$ cat config.mk
export PLATFORM = ihp-sg13g2
export DESIGN_NAME = aes_byte_if_flat
export DESIGN_NICKNAME = d
export VERILOG_FILES = /design/src/rtl/aes_byte_if_if.sv /design/src/rtl/aes_byte_if.sv /design/src/flat_wrapper.sv
export SDC_FILE = /design/constraint.sdc
export NUM_CORES = 1
export LEC_CHECK = 0
export ABC_AREA = 1
export BUFFER_PORTS_ARGS = -buffer_cell sg13g2_buf_2
export CAP_MARGIN = 15
export CORE_MARGIN = 17
export CORE_UTILIZATION = 55
export CTS_CLUSTER_DIAMETER = 120
export DETAILED_ROUTE_END_ITERATION = 7
export PLACE_DENSITY_LB_ADDON = 0.2
export SYNTH_ARGS = -nofsm -noshare
export SYNTH_HDL_FRONTEND = slang
export SYNTH_SLANG_ARGS = --single-unit
$ cat constraint.sdc
create_clock -name clk -period 24.5 [get_ports clk]
set_input_delay 4.9 -clock clk [delete_from_list [all_inputs] [get_ports clk]]
set_output_delay 4.9 -clock clk [all_outputs]
set_load 0.1 [all_outputs]
$ cat src/rtl/aes_byte_if_if.sv
`default_nettype none
// ============================================================================
//  Module      : aes_byte_if_if
//  Description : Byte-stream handshake bundle for the AES byte front end.
//                Carries the 8-bit input stream (toward the block) and the
//                8-bit ciphertext stream (away from the block).
//  Revision    : 1.0 - initial release
// ============================================================================
interface aes_byte_if_if;
    logic [7:0] in_data;
    logic       in_valid;
    logic       in_ready;
    logic [7:0] out_data;
    logic       out_valid;
    logic       out_ready;

    // Producer/consumer side of the byte bus
    modport master (
        output in_data, in_valid, out_ready,
        input  in_ready, out_data, out_valid
    );

    // Front-end block side of the byte bus
    modport slave (
        input  in_data, in_valid, out_ready,
        output in_ready, out_data, out_valid
    );
endinterface
`default_nettype wire

$ cat src/rtl/aes_byte_if.sv
`default_nettype none
// ============================================================================
//  Module      : aes_byte_if
//  Description : Byte-serial front end for an iterative AES-128 core.
//                Assembles 16 key bytes then 16 plaintext bytes, releases the
//                core from reset, waits for done (with timeout) and streams
//                the 16 ciphertext bytes out, MSB byte first.
//  Revision    : 1.0 - initial release
// ============================================================================
module aes_byte_if #(
    parameter int TIMEOUT = 1023
) (
    input  wire logic         clk,
    input  wire logic         rst,
    aes_byte_if_if.slave      bus,
    output logic [127:0]      core_din,
    output logic [127:0]      core_keyin,
    output logic              core_rst,
    input  wire logic [127:0] core_dout,
    input  wire logic         core_done,
    output logic              busy,
    output logic              err
);

    // Timeout counter is wide enough to hold TIMEOUT itself, so it never wraps
    localparam int                c_to_w    = $clog2(TIMEOUT + 1);
    localparam logic [c_to_w-1:0] c_to_last = c_to_w'(TIMEOUT - 1);

    typedef enum logic [1:0] {
        S_LOAD_KEY = 2'd0,
        S_LOAD_PT  = 2'd1,
        S_WAIT     = 2'd2,
        S_UNLOAD   = 2'd3
    } state_t;

    state_t              state_q, state_d;
    logic [3:0]          cnt_q, cnt_d;
    logic [c_to_w-1:0]   to_q, to_d;
    logic [127:0]        key_q, key_d;
    logic [127:0]        pt_q, pt_d;
    logic [127:0]        sh_q, sh_d;
    logic                core_rst_q, core_rst_d;
    logic                err_q, err_d;

    logic                w_in_fire;
    logic                w_out_fire;
    logic                w_last_byte;

    // Handshake-side outputs are pure state decodes
    assign bus.in_ready  = (state_q == S_LOAD_KEY) || (state_q == S_LOAD_PT);
    assign bus.out_valid = (state_q == S_UNLOAD);
    assign busy          = (state_q == S_WAIT) || (state_q == S_UNLOAD);

    assign bus.out_data  = sh_q[127:120];
    assign core_din      = pt_q;
    assign core_keyin    = key_q;
    assign core_rst      = core_rst_q;
    assign err           = err_q;

    assign w_in_fire     = bus.in_valid && bus.in_ready;
    assign w_out_fire    = bus.out_valid && bus.out_ready;
    assign w_last_byte   = (cnt_q == 4'd15);

    // Next-state and datapath updates for the load / wait / unload sequence
    always_comb begin
        state_d    = state_q;
        cnt_d      = cnt_q;
        to_d       = to_q;
        key_d      = key_q;
        pt_d       = pt_q;
        sh_d       = sh_q;
        core_rst_d = core_rst_q;
        err_d      = err_q;

        case (state_q)
            S_LOAD_KEY: begin
                if (w_in_fire) begin
                    key_d = {key_q[119:0], bus.in_data};
                    // 4-bit counter wraps to 0 naturally after the 16th byte
                    cnt_d = cnt_q + 4'd1;
                    if (w_last_byte) begin
                        state_d = S_LOAD_PT;
                    end
                end
            end

            S_LOAD_PT: begin
                if (w_in_fire) begin
                    pt_d  = {pt_q[119:0], bus.in_data};
                    cnt_d = cnt_q + 4'd1;
                    if (w_last_byte) begin
                        // Release the core on the same edge that takes the last byte
                        state_d    = S_WAIT;
                        core_rst_d = 1'b0;
                        to_d       = '0;
                    end
                end
            end

            S_WAIT: begin
                to_d = to_q + {{(c_to_w-1){1'b0}}, 1'b1};
                // Done has priority over a coincident timeout
                if (core_done) begin
                    sh_d       = core_dout;
                    core_rst_d = 1'b1;
                    state_d    = S_UNLOAD;
                end else if (to_q == c_to_last) begin
                    err_d      = 1'b1;
                    core_rst_d = 1'b1;
                    state_d    = S_LOAD_KEY;
                end
            end

            S_UNLOAD: begin
                if (w_out_fire) begin
                    sh_d  = {sh_q[119:0], 8'h00};
                    cnt_d = cnt_q + 4'd1;
                    if (w_last_byte) begin
                        state_d = S_LOAD_KEY;
                    end
                end
            end

            default: begin
                state_d = S_LOAD_KEY;
            end
        endcase
    end

    // State and datapath registers; reset aborts any frame in progress
    always_ff @(posedge clk or posedge rst) begin
        if (rst) begin
            state_q    <= S_LOAD_KEY;
            cnt_q      <= 4'd0;
            to_q       <= '0;
            key_q      <= '0;
            pt_q       <= '0;
            sh_q       <= '0;
            core_rst_q <= 1'b1;
            err_q      <= 1'b0;
        end else begin
            state_q    <= state_d;
            cnt_q      <= cnt_d;
            to_q       <= to_d;
            key_q      <= key_d;
            pt_q       <= pt_d;
            sh_q       <= sh_d;
            core_rst_q <= core_rst_d;
            err_q      <= err_d;
        end
    end

endmodule
`default_nettype wire

$ cat src/flat_wrapper.sv
// flat-port wrapper written by rule: the top's interface ports become plain ports
module aes_byte_if_flat 
#(
    parameter int TIMEOUT = 1023
)
  (clk, rst, core_din, core_keyin, core_rst, core_dout, core_done, busy, err, bus_in_data, bus_in_valid, bus_out_ready, bus_in_ready, bus_out_data, bus_out_valid);
  aes_byte_if_if bus_i ();
  input  wire logic clk;
  input  wire logic rst;
  output logic [127:0] core_din;
  output logic [127:0] core_keyin;
  output logic core_rst;
  input  wire logic [127:0] core_dout;
  input  wire logic core_done;
  output logic busy;
  output logic err;
  input wire logic [$bits(bus_i.in_data)-1:0] bus_in_data;
  input wire logic [$bits(bus_i.in_valid)-1:0] bus_in_valid;
  input wire logic [$bits(bus_i.out_ready)-1:0] bus_out_ready;
  output wire logic [$bits(bus_i.in_ready)-1:0] bus_in_ready;
  output wire logic [$bits(bus_i.out_data)-1:0] bus_out_data;
  output wire logic [$bits(bus_i.out_valid)-1:0] bus_out_valid;
  assign bus_i.in_data = bus_in_data;
  assign bus_i.in_valid = bus_in_valid;
  assign bus_i.out_ready = bus_out_ready;
  assign bus_in_ready = bus_i.in_ready;
  assign bus_out_data = bus_i.out_data;
  assign bus_out_valid = bus_i.out_valid;
  aes_byte_if #(.TIMEOUT(TIMEOUT)) u_core (.clk(clk), .rst(rst), .bus(bus_i), .core_din(core_din), .core_keyin(core_keyin), .core_rst(core_rst), .core_dout(core_dout), .core_done(core_done), .busy(busy), .err(err));
endmodule
# Word level (Yosys, flattened, before mapping)
# Cells that the tools add are included.
# word_totals
ff_bits,402
latch_bits,0
ram_bits,0
rom_bits,0
in_bits,141
word_cells,65
mem_count,0
# classes
n_addsub,2
mul,0
div,0
order_cmp,0
eq_ne,14
shift,0
muxes,23
bitwise,1
n_reduce_logical,17
# op_table
cell,count
$mux W128,2
$pmux W128 S2,1
$mux W10,2
$pmux W10 S2,1
$mux W2,8
$reduce_and A3 Y1,4
$add A10 B1 Y10 const B,1
$eq A10 B10 Y1 const B,1
$ne A2 B1 Y1 const B,5
$mux W4,2
$pmux W2 S4,1
$pmux W4 S2,1
$reduce_and A7 Y1,1
$ne A2 B2 Y1 const B,3
$reduce_bool A2 Y1,3
$add A4 B1 Y4 const B,1
$eq A2 B2 Y1 const B,2
$eq A4 B4 Y1 const B,1
$mux W1,4
$reduce_and A2 Y1,2
$reduce_and A4 Y1,1
$ne A3 B3 Y1 const B,1
$eq A2 B1 Y1 const B,1
$logic_and A1 B1 Y1,2
5 further kinds,6

# Depth between registers and ports, before layout
# Gate-level depths: netlist (run 1).
# depth
depth_word,5
mapped_depth,11

# Worst setup path after synthesis (run 1)
# No wires, ideal clock.
# synth_timing
path_kind,reg-to-output
from,register u_core.state_q[1]
to,output port bus_out_valid
arrival_ns,0.896
slack_ns,18.704
path_stages_with_launch,4
n_path_buf,1
cell_sequence,dfrbpq_1 > nand2_2 > buf_8 > inv_2
# synth_between
elab_chain_cells,1
# synth_lines
item,line,source
from (decl),aes_byte_if.sv:36,"state_t state_q, state_d;"
from (signal assigned),aes_byte_if.sv:142,state_q <= state_d;
$eq A2 B2 Y1,aes_byte_if.sv:51,assign bus.out_valid = (state_q == S_UNLOAD);
to (decl),flat_wrapper.sv:22,output wire logic [$bits(bus_i.out_valid)-1:0] bus_out_valid;
# Every way passes these cells.

# Worst setup path after layout (run 1)
# layout_timing
from,input port bus_in_valid
to,"register u_core.pt_q[47], in the netlist u_core.core_din[47]"
# layout_between
elab_chain_cells,2
# layout_lines
item,line,source
from (decl),flat_wrapper.sv:18,input wire logic [$bits(bus_i.in_valid)-1:0] bus_in_valid;
$logic_and A1 B1 Y1,aes_byte_if.sv:60,assign w_in_fire = bus.in_valid && bus.in_ready;
$reduce_and A2 Y1 (no line),-,
to (signal assigned),aes_byte_if.sv:146,pt_q <= pt_d;
to (decl),aes_byte_if.sv:40,"logic [127:0] pt_q, pt_d;"
# Every way passes these cells.
# A chain may end at the register's enable or synchronous reset.

==> results of run 1 <==
## sequential cells by signal (all words and copies together) (netlist names)
name,cells
u_core.core_din,128
u_core.core_keyin,128
u_core.sh_q,128
u_core.to_q,10
u_core.cnt_q,4
u_core.state_q,2
u_core.core_rst,1
u_core.err,1
## critical path, stage by stage
cell	delay, ns
sg13g2_buf_2	0.07
sg13g2_nand2_2	0.07
sg13g2_nor2_2	0.06
sg13g2_buf_1	0.21
sg13g2_buf_1	0.20
sg13g2_buf_1	0.22
sg13g2_buf_1	0.23
sg13g2_buf_1	0.24
sg13g2_buf_1	0.26
sg13g2_mux2_1	0.20
## metrics by stage
| stage | hold WS (ns) | utilization, % |
|---|---|---|
| CTS | 0.289 | 68.0 |
| global placement | 0.270 | 63.0 |
| finish | 0.284 | 68.0 |
| floorplan | 0.256 | - |
| detailed placement | 0.281 | 63.0 |
| global route | 0.309 | 68.0 |
## metal layers
layer | vias to the layer above | track usage (%)
Metal3 | 173 | 18.2
Metal2 | 5954 | 25.4
Metal1 | 6902 | -
Metal5 | - | 0
Metal4 | 0 | 0
## path summary, 6_finish.rpt
kind | startpoint | end | slack [ns] | cells after the start
max | bus_in_valid | u_core.core_din[47] | 18.03 | 10
min | u_core.to_q[9] | u_core.to_q[9] | 0.28 | 2
max reg2reg | u_core.state_q[1] | u_core.core_din[47] | 22.38 | 10
min reg2reg | u_core.to_q[9] | u_core.to_q[9] | 0.28 | 2
max in group asynchronous | rst | u_core.core_din[19] | 18.08 | 9
min in group asynchronous | rst | u_core.sh_q[86] | 4.87 | 2
## logic make-up (layout without fill, tap and decap cells)
kind of cell / after synthesis / in the layout / share of synthesized area [%]
buffers and inverters: 314 / 888 / 8.50
xor gates and xnor gates: 4 / 4 / 0.184
AOI/OAI and AO/OA: 392 / 392 / 11.3
and+or+nand+nor: 444 / 444 / 10.5
DFF: 402 / 402 / 62.3
muxes: 126 / 126 / 7.23
## area by class of cell
class | instances | area share [%]
Sequential cell | 402 | 51.7
Multi-Input combinational cell | 966 | 24.2
Inverter | 204 | 2.95
Clock buffer | 66 | 7.35
Timing Repair Buffer | 618 | 13.7
## placed cells by master, fill, tap and decap left out, drive strengths merged
| cell type | count |
|---|---|
| xnor2 | 2 |
| xor2 | 2 |
| a22oi | 6 |
| nand4 | 1 |
| o21ai | 303 |
| nand2b | 3 |
| nand2 | 328 |
| nor3 | 2 |
| and3 | 1 |
| buf | 684 |
| nand3 | 17 |
| nor2 | 91 |
| nand3b | 1 |
| a21oi | 83 |
| dfrbpq | 402 |
| mux2 | 126 |
| inv | 204 |
## where the power goes
part / internal, mW / switching (mW) / total (mW)
Sequential: 1.27 / 0.112 / 1.38
Combinational: 0.249 / 0.859 / 1.11
Clock: 0.362 / 0.183 / 0.546
==> results by group, run 1 <==
Run status
  – Run status: complete, no violations

Layout
  – Proportion of layout cells with a drive suffix above 1: a little over a fifth
  – Antenna diodes: 0
  – Multi-input gate area in the final layout: between 9000 and 10000 sq um
  – Sequential Area: 19700 sq um
  – Non-filler cells, final: approximately 2.3k
  – Non-Filler Cell Area, Final: 38100 sq um
  – FILL cells: between 2k and 3k
  – Area added between synthesis and finish: 20.4%
  – Post-layout net count: roughly 2.4k

Critical path
  – Critical Path Start Type: input pin
  – CP max FO: 8
  – Required time at the worst-slack endpoint: approximately 25 ns
  – Kind of critical path: input pin to flip-flop
  – Data arrival time of the critical path: roughly 6.7 ns
  – Type of element capturing the critical path: flip-flop

Timing
  – Worst relative slew slack: roughly nine tenths
  – Final min period: between 6 and 7 ns
  – Final setup vio count: 0
  – Setup repair after global routing missed its margin: no
  – Slew at the pin closest to its max-slew limit: about 0.25 ns
  – Accumulated negative setup slack: 0 ns
  – Setup clock skew after layout: about 0.013 ns
  – Portion of the clock cycle consumed by the worst path in the final layout: about a quarter
  – Max-fanout violation count: 0
  – Final max-slew violation count: 0
  – Maximum clock rate: between 150 and 200 MHz
  – Number of hold violations in the final report: 0
  – Minimum setup slack in the final design: around 18 ns

Floorplanning
  – Die Area: roughly 75000 sq um
  – Starting density of the core: a little under three fifths
  – Count of pins on the block boundary: between 400 and 500
  – Horizontal extent of the die: 274 um
  – Core footprint: approximately 56000 sq um
  – Number of rows in the core area: 62
  – Die span in y: 274 um
  – Well tap count: 0

Synth
  – Area fraction of the dominant cell type after synthesis: between 60% and 70%
  – Count of yosys warnings during synthesis: 1
  – Top post-synthesis cells by count: sg13g2_dfrbpq_1 (402), sg13g2_nand2_1 (321), sg13g2_o21ai_1 (303)
  – Syn avg cell area: about 19 sq um
  – Synthesized netlist cell count: ~1.7k
  – Synthesis-stage register bit count: about 400
  – Most instantiated library cell after synthesis: sg13g2_dfrbpq_1
  – Cell Area, Synth: approximately 32000 sq um
  – Sequential element share of the synthesized area: just over 60%
  – Number of unique standard cell types used by synthesis: 26
  – Cell accounting for the most synthesized area: sg13g2_dfrbpq_1
  – Synth area leaders: sg13g2_dfrbpq_1 (62%), sg13g2_o21ai_1 (8.7%), sg13g2_nand2_1 (7.4%), sg13g2_mux2_1 (7.2%), sg13g2_inv_1 (3.4%)
  – Number of nets produced by synthesis: around 1.8k
  – Top flip-flop cell by instance count after synthesis: sg13g2_dfrbpq_1

Power and ir drop
  – Static Leak: 1400 nW
  – Highest ir drop seen on vdd: 2260 uV
  – Cell Pwr Density: approximately 80 nW/um^2
  – Tot Pwr: ~3 mW

Route
  – Metal4 routed WL: about 1000 um
  – Top sig layer: Metal4
  – Remaining number of nets flagged by the antenna check after routing: 0
  – Detailed-routing wirelength on Metal2: around 33000 um
  – First drt pass iteration count: 5
  – Total wire length after detailed routing: approximately 63000 um
  – Via count of the routed design: ~13k
  – Drt via density: 5.78
  – Avg WL per Cell: 28.1 um
  – Number of remaining DRC errors: 0
  – DRC violation total after the first TritonRoute iteration: roughly 560
  – Wire length on Metal3: between 20000 and 30000 um

Clock tree
  – Clock tree root buffer cell: sg13g2_buf_8
  – Cts-stage hold buffer count: 0
  – Setup repair bufs after CTS: 0
  – Post-cts resize count: 0
  – TritonCTS Buffers: 60
  – Post-CTS clock slew at the launch and capture registers of the worst setup and hold paths: roughly 0.03 ns
  – Maximum level of the CTS H-tree: 3
  – Clock insertion delay at the later pin of the skew report: 0.33 ns
  – CTS tree: built
  – CTS sink count: between 400 and 500
  – Max Buffers Root-to-Sink: 3

Global route
  – Wire length of the first global-routing pass: a little under 100000 um
  – Antenna violations before repair: 0
  – Maximum number of pins on one net before global-route repair: 9
  – All-layer global routing usage: 10.7%
  – Remaining Overflow, GRT: 0
  – Vias in the first global route: 13.8k

Placed design
  – Cell count after placement: 2190
  – DP Area: ~35000 sq um
  – Number of buffers inserted by port buffering: ~410
  – HPWL after DPL: around 51000 um
  – Global placer's final weighted congestion: approximately 0.6
  – Setup slack after placement: between 15 and 20 ns

Run
  – Number of max-capacitance violations reported: 0

Min path
  – Worst min path class: flip-flop to flip-flop
Power figures use the tool's default switching activity.
==> run 2: changes to the inputs <==
--- a/config.mk
+++ b/config.mk
@@ -5,11 +5,11 @@
 export SDC_FILE = /design/constraint.sdc
 export NUM_CORES = 1
 export LEC_CHECK = 0
-export ABC_AREA = 1
+export ABC_AREA = 0
 export BUFFER_PORTS_ARGS = -buffer_cell sg13g2_buf_2
 export CAP_MARGIN = 15
 export CORE_MARGIN = 17
-export CORE_UTILIZATION = 55
+export CORE_UTILIZATION = 49
 export CTS_CLUSTER_DIAMETER = 120
 export DETAILED_ROUTE_END_ITERATION = 7
 export PLACE_DENSITY_LB_ADDON = 0.2
==> constraint.sdc (replaced) <==
create_clock -name clk -period 5.7 [get_ports clk]
set_input_delay 1.14 -clock clk [delete_from_list [all_inputs] [get_ports clk]]
set_output_delay 1.14 -clock clk [all_outputs]
set_load 0.1 [all_outputs]
==> run 2 against run 1 <==
Global-route usage is 1.3 points lower. Sequential power rose to 4.1 times the previous value. Largest power group unchanged. Clock power increased to 4.3 times the previous value. Synthesized cell count is 20% lower. Design area is 1.9% lower. Setup slack lost 15 ns. Register-to-register slack worse by 19 ns. Hold slack worse by 0.0056 ns. Non-clock buffer count decreased by 18.
==> results by group, run 2 <==
Run status
  – Run status: complete, no violations

Global route
  – Antenna violations before repair: 0 (unchanged)
  – Metal3 track utilization from global routing: 15.4% (-2.8 points)
  – Vias in the first global route: 12.4k (-9.6%)
  – All-layer global routing usage: 9.44% (-1.3 points)
  – Wire length of the first global-routing pass: 90900 um (-5.8%)
  – Metal4 Use GR: 0% (unchanged)
  – Metal2 Resource Use GR: 23.1% (-2.4 points)
  – Remaining Overflow, GRT: 0 (unchanged)
  – Maximum number of pins on one net before global-route repair: 9 (unchanged)
  – Layer with the highest usage after global routing: Metal2

Timing
  – Setup repair after global routing missed its margin: no
  – Setup clock skew after layout: 0.0120 ns (-0.00141 ns)
  – Number of hold violations in the final report: 0 (unchanged)
  – Worst hold-check slack: 0.279 ns (-0.00556 ns)
  – Max-fanout violation count: 0 (unchanged)
  – Slew at the pin closest to its max-slew limit: 0.351 ns (+0.104 ns)
  – Portion of the clock cycle consumed by the worst path in the final layout: approximately 47%
  – Final min period: between 2 and 3 ns
  – Minimum setup slack in the final design: 3.04 ns (-14.99 ns)
  – Worst relative slew slack: 86.0% (-4.1 points)
  – Maximum clock rate: around 380 MHz
  – Accumulated negative setup slack: 0 ns (unchanged)
  – Final max-slew violation count: 0 (unchanged)
  – Final setup vio count: 0 (unchanged)

Synth
  – Syn avg cell area: 23.1 sq um (+23%)
  – Cell accounting for the most synthesized area: sg13g2_dfrbpq_1
  – Synthesized netlist cell count: 1344 (-20%)
  – Top flip-flop cell by instance count after synthesis: sg13g2_dfrbpq_1
  – Area fraction of the dominant cell type after synthesis: 63.3% (+1.0 points)
  – Number of unique standard cell types used by synthesis: 28 (+7.7%)
  – Sequential element share of the synthesized area: 63.3% (+1.0 points)
  – Cell Area, Synth: 31100 sq um (-1.6%)
  – Synth area leaders: sg13g2_dfrbpq_1 (63%), sg13g2_mux2_1 (15%), sg13g2_o21ai_1 (3.9%), sg13g2_a21oi_1 (3.6%), sg13g2_and2_1 (3.5%)
  – Most instantiated library cell after synthesis: sg13g2_dfrbpq_1
  – Synthesis-stage register bit count: 402 (unchanged)
  – Count of yosys warnings during synthesis: 1 (unchanged)
  – Number of nets produced by synthesis: 1485 (-19%)
  – Top post-synthesis cells by count: sg13g2_dfrbpq_1 (402), sg13g2_mux2_1 (257), sg13g2_o21ai_1 (133)

Critical path
  – Slowest stage cell, crit path: sg13g2_buf_1
  – Data arrival time of the critical path: 2.88 ns (-3.80 ns)
  – Count of buffering cells on the critical path with inverters included: 6 (-1)
  – Critical Path Start Type: input pin
  – Critical-path cell list: buf_2, nand2b_1, nor2_2, buf_1, buf_1, buf_1, buf_1, buf_1, mux2_1
  – Cell family with the largest share of critical-path delay: buffers and inverters
  – Crit-path max cell delay: 0.25 ns (about the same)
  – Most frequent cell on the critical path: sg13g2_buf_1
  – Required time at the worst-slack endpoint: 5.91 ns (-18.80 ns)
  – CP max FO: 8 (unchanged)
  – Kind of critical path: input pin to flip-flop
  – Type of element capturing the critical path: flip-flop

Layout
  – Antenna diodes: 0 (unchanged)
  – Most common library cell in the layout ignoring fill and taps: sg13g2_buf_2
  – Proportion of layout cells with a drive suffix above 1: 25.1% (+3.4 points)
  – Finished Core Util: 59.5% (-8.4 points)
  – Most frequent cells in the layout: sg13g2_buf_2 (409), sg13g2_dfrbpq_1 (402), sg13g2_mux2_1 (257)
  – FILL cells: 3127 (+20%)
  – Sequential Area: 19700 sq um (unchanged)
  – Area added between synthesis and finish: 20.1%
  – Multi-input gate area in the final layout: 9650 sq um (+4.6%)
  – Non-Filler Cell Area, Final: 37300 sq um (-1.9%)
  – Non-filler cells, final: 1908 (-15%)
  – Post-layout net count: 2045 (-15%)

Power and ir drop
  – Psw: 4.24 mW (+270%)
  – Switch share: 34.8% (-3.2 points)
  – Power share of the sequential group: 46.7% (+1.2 points)
  – Cell Pwr Density: 326 nW/um^2 (+310%)
  – Static Leak: 1870 nW (+34%)
  – Clk network pwr share: 19.4% (+1.4 points)
  – Internal power component: 7.93 mW (+320%)
  – Comb pwr share: 33.9% (-2.6 points)
  – Highest ir drop seen on vdd: 3340 uV (+48%)
  – Tot Pwr: 12.2 mW (+300%)

Placed design
  – Setup slack after placement: 2.69 ns (-14.99 ns)
  – Number of buffers inserted by port buffering: 409 (unchanged)
  – Cell count after placement: 1842 (-16%)
  – Global placer's final weighted congestion: 0.578 (-5.3%)
  – DP Area: 34500 sq um (-2.1%)
  – HPWL after DPL: 48700 um (-5.1%)

Clock tree
  – Max Buffers Root-to-Sink: 3 (unchanged)
  – TritonCTS Buffers: 60 (unchanged)
  – Clock insertion delay at the later pin of the skew report: 0.34 ns (about the same)
  – Post-CTS clock slew at the launch and capture registers of the worst setup and hold paths: 0.03 ns (about the same)
  – CTS tree: built
  – Setup repair bufs after CTS: 0 (unchanged)
  – Clock tree root buffer cell: sg13g2_buf_8
  – Post-cts resize count: 0 (unchanged)
  – CTS sink count: 402 (unchanged)
  – Cts-stage hold buffer count: 0 (unchanged)
  – Maximum level of the CTS H-tree: 3 (unchanged)

Run
  – Number of max-capacitance violations reported: 0 (unchanged)

Floorplanning
  – Die Area: 81800 sq um (+9.1%)
  – Number of rows in the core area: 66 (+6.5%)
  – Count of pins on the block boundary: 410 (unchanged)
  – Horizontal extent of the die: 286 um (+4.5%)
  – Starting density of the core: 49.6% (-6.9 points)
  – Die span in y: 286 um (+4.5%)
  – Well tap count: 0 (unchanged)
  – Core footprint: 62700 sq um (+12%)

Route
  – First drt pass iteration count: 4 (-1)
  – Avg WL per Cell: 31.9 um (+14%)
  – Number of remaining DRC errors: 0 (unchanged)
  – Remaining number of nets flagged by the antenna check after routing: 0 (unchanged)
  – Via count of the routed design: 11.4k (-12%)
  – Total wire length after detailed routing: 60900 um (-4.0%)
  – Drt via density: 5.99 (+3.7%)
  – DRC violation total after the first TritonRoute iteration: 490 (-13%)

Min path
  – Worst min path class: flip-flop to flip-flop
## run 2: worst paths after layout
kind	start	end	slack [ns]	depth (start not counted)
worst min-delay path	u_core.sh_q[71]	u_core.sh_q[71]	0.28	2
max in group asynchronous	rst	u_core.sh_q[94]	3.30	8
min in group asynchronous	rst	u_core.core_keyin[44]	1.20	3
worst max register to register	u_core.state_q[1]	u_core.sh_q[123]	3.47	12
worst min register to register	u_core.sh_q[71]	u_core.sh_q[71]	0.28	2
worst max-delay path	bus_in_valid	u_core.core_keyin[66]	3.04	9
## run 2: final cells by class
| cell class | count | share of cell area, % |
|---|---|---|
| Inverter | 18 | 0.272 |
| Sequential cell | 402 | 52.7 |
| Clock buffer | 66 | 7.49 |
| Timing Repair Buffer | 600 | 13.6 |
| Multi-Input combinational cell | 822 | 25.9 |
## run 2: per-layer routing
layer	up-vias	wire, um
Metal1	6068	-
Metal5	-	0
Metal2	5266	33100
Metal4	0	548
Metal3	91	27200
## run 2: cell families after synthesis
family                 after synthesis  synth area share (%)
buffers and inverters              120                  5.62
AND/OR/NAND/NOR                    285                  7.66
flip-flops                         402                  63.3
XOR/XNOR                             5                 0.233
multiplexers                       257                  15.0
AO/OA/AOI/OAI                      275                  8.16
## run 2: power by group through the flow
stage | logic, mW | registers, mW | clock network [mW]
global route | 4.35 | 5.78 | 2.48
detailed placement | 4.15 | 5.72 | 0
CTS | 4.15 | 5.70 | 2.38
global placement | 4.11 | 5.71 | 0
floorplan | 1.64 | 7.51 | 0
finish | 4.13 | 5.68 | 2.36
## run 2: tightest hold or removal path, delay by kind of cell (launching register included)
kind	cells	cell delay (ns)
DFF	1	0.17
AOI/OAI and AO/OA	1	0.04
and+or+nand+nor	1	0.03
==> run 3: changes to the inputs <==
==> constraint.sdc (replaced) <==
create_clock -name clk -period 2.3 [get_ports clk]
set_input_delay 0.46 -clock clk [delete_from_list [all_inputs] [get_ports clk]]
set_output_delay 0.46 -clock clk [all_outputs]
set_load 0.1 [all_outputs]
==> run 3 against run 2 <==
Design area up 0.89%. Final cell count up 1.3%. Combinational power rose to 2.5 times the previous value. Non-clock buffer count up 25. Clock-buffer cell count unchanged.
==> results by group, run 3 (same netlist as run 2, synthesis figures left out) <==
Power and ir drop
  – Cell Pwr Density: 805 nW/um^2 (+150%)
  – Static Leak: 1850 nW (-0.91%)
  – Comb pwr share: 34.2% (+0.3 points)
  – Power share of the sequential group: 46.5% (-0.2 points)
  – Clk network pwr share: 19.3% (about the same)
  – Highest ir drop seen on vdd: 20900 uV (+520%)
  – Tot Pwr: 30.3 mW (+150%)
  – Internal power component: 19.7 mW (+150%)
  – Switch share: 34.9% (+0.083 points)
  – Psw: 10.6 mW (+150%)

Timing
  – Final min period: about 1.7 ns
  – Worst hold-check slack: 0.278 ns (-0.000451 ns)
  – Setup clock skew after layout: 0.00788 ns (-0.00415 ns)
  – Slew at the pin closest to its max-slew limit: 0.368 ns (+0.0175 ns)
  – Number of hold violations in the final report: 0 (unchanged)
  – Max-fanout violation count: 0 (unchanged)
  – Worst relative slew slack: 85.3% (-0.70 points)
  – Maximum clock rate: 596 MHz
  – Portion of the clock cycle consumed by the worst path in the final layout: between 70 and 80%
  – Accumulated negative setup slack: 0 ns (unchanged)
  – Setup repair after global routing missed its margin: no
  – Final setup vio count: 0 (unchanged)
  – Final max-slew violation count: 0 (unchanged)

Floorplanning
  – Horizontal extent of the die: 286 um (unchanged)
  – Starting density of the core: 49.6% (unchanged)
  – Number of rows in the core area: 66 (unchanged)
  – Count of pins on the block boundary: 410 (unchanged)
  – Die Area: 81800 sq um (unchanged)
  – Die span in y: 286 um (unchanged)
  – Core footprint: 62700 sq um (unchanged)
  – Well tap count: 0 (unchanged)

Placed design
  – HPWL after DPL: 49500 um (+1.6%)
  – DP Area: 34900 sq um (+0.97%)
  – Global placer's final weighted congestion: 0.582 (+0.67%)
  – Number of buffers inserted by port buffering: 409 (unchanged)
  – Cell count after placement: 1867 (+1.4%)

Clock tree
  – Post-CTS clock slew at the launch and capture registers of the worst setup and hold paths: 0.03 ns (about the same)
  – Post-cts resize count: 0 (unchanged)
  – CTS tree: built
  – Clock insertion delay at the later pin of the skew report: 0.33 ns (about the same)
  – CTS sink count: 402 (unchanged)
  – TritonCTS Buffers: 60 (unchanged)
  – Max Buffers Root-to-Sink: 3 (unchanged)
  – Setup repair bufs after CTS: 0 (unchanged)
  – Maximum level of the CTS H-tree: 3 (unchanged)
  – Cts-stage hold buffer count: 0 (unchanged)
  – Clock tree root buffer cell: sg13g2_buf_8

Global route
  – Vias in the first global route: 12.4k (-0.056%)
  – All-layer global routing usage: 9.65% (+0.21 points)
  – Remaining Overflow, GRT: 0 (unchanged)
  – Wire length of the first global-routing pass: 92700 um (+1.9%)
  – Maximum number of pins on one net before global-route repair: 9 (unchanged)
  – Antenna violations before repair: 0 (unchanged)

Layout
  – Post-layout net count: 2070 (+1.2%)
  – Non-filler cells, final: 1933 (+1.3%)
  – Most common library cell in the layout ignoring fill and taps: sg13g2_buf_2
  – Area added between synthesis and finish: 21.2%
  – Non-Filler Cell Area, Final: 37700 sq um (+0.89%)
  – Antenna diodes: 0 (unchanged)
  – Proportion of layout cells with a drive suffix above 1: 25.8% (+0.71 points)
  – Most frequent cells in the layout: sg13g2_buf_2 (422), sg13g2_dfrbpq_1 (402), sg13g2_mux2_1 (257)

Route
  – Remaining number of nets flagged by the antenna check after routing: 0 (unchanged)
  – DRC violation total after the first TritonRoute iteration: 538 (+9.8%)
  – Top sig layer: Metal4
  – Via count of the routed design: 11.6k (+1.2%)
  – Drt via density: 5.98 (about the same)
  – Avg WL per Cell: 32.1 um (+0.69%)
  – Wire length on Metal3: 27500 um (+0.95%)
  – Number of remaining DRC errors: 0 (unchanged)
  – Metal4 routed WL: 716 um (+31%)
  – Detailed-routing wirelength on Metal2: 33900 um (+2.4%)
  – Total wire length after detailed routing: 62100 um (+2.0%)
  – First drt pass iteration count: 4 (unchanged)

Critical path
  – Kind of critical path: flip-flop to output port
  – Data arrival time of the critical path: 1.22 ns (-1.66 ns)
  – Required time at the worst-slack endpoint: 1.84 ns (-4.07 ns)
  – Type of element capturing the critical path: output port
  – Critical Path Start Type: flip-flop
  – CP max FO: 7 (-1)

Min path
  – Worst min path class: flip-flop to flip-flop

Run status
  – Run status: complete, no violations

Run
  – Number of max-capacitance violations reported: 0 (unchanged)
-- run 3: cell count changes in the layout (fill, tap and decap cells not counted) --
| cell | delta |
|---|---|
| sg13g2_inv_8 | +1 |
| sg13g2_buf_4 | +2 |
| sg13g2_buf_1 | +5 |
| sg13g2_buf_16 | +1 |
| sg13g2_buf_2 | +13 |
| sg13g2_buf_8 | +4 |
| sg13g2_inv_2 | -1 |
-- run 3: final timing paths --
check                             startpoint                    to  slack [ns]  cells after the start
max                        u_core.state_q[0]         bus_out_valid        0.62                      4
min                          u_core.sh_q[67]       u_core.sh_q[67]        0.28                      2
min in group asynchronous                rst    u_core.core_din[4]        0.46                      3
max reg2reg                u_core.state_q[0]       u_core.sh_q[37]        0.69                      8
min reg2reg                  u_core.sh_q[67]       u_core.sh_q[67]        0.28                      2
max in group asynchronous                rst  u_core.core_din[120]        1.21                      6
-- run 3: power by group through the flow --
stage | clock, mW | sequential [mW] | combinational [mW]
2_1_floorplan | 0 | 18.5 | 4.06
3_3_place_gp | 0 | 14.1 | 10.3
3_5_place_dp | 0 | 14.2 | 10.4
4_1_cts | 5.91 | 14.1 | 10.4
5_1_grt | 6.17 | 14.3 | 10.9
6_report | 5.86 | 14.1 | 10.4
-- run 3: routing by layer --
| layer | GRT usage [%] | vias to the layer above |
|---|---|---|
| Metal3 | 15.3 | 103 |
| Metal2 | 24.1 | 5327 |
| Metal5 | 0 | - |
| Metal1 | - | 6134 |
| Metal4 | 0 | 0 |
-- run 3: critical path: stages (launching register included) --
cell,delay (ns)
sg13g2_dfrbpq_1,0.24
sg13g2_nand2_1,0.19
sg13g2_inv_2,0.11
sg13g2_buf_1,0.20
sg13g2_buf_16,0.14
-- run 3: cell type report --
| class | count | area [sq um] |
|---|---|---|
| Sequential cell | 402 | 19700 |
| Clock buffer | 66 | 2800 |
| Multi-Input combinational cell | 822 | 9650 |
| Fill cell | 3108 | 25100 |
| Timing Repair Buffer | 625 | 5420 |
| Inverter | 18 | 112 |
-- run 3: stage by stage --
step / setup slack, ns / utilization, %
4_1_cts: 0.519 / 60.0
2_1_floorplan: 0.720 / -
3_3_place_gp: 0.596 / 55.6
5_1_grt: 0.428 / 60.0
3_5_place_dp: 0.570 / 55.6
6_report: 0.622 / 60.0
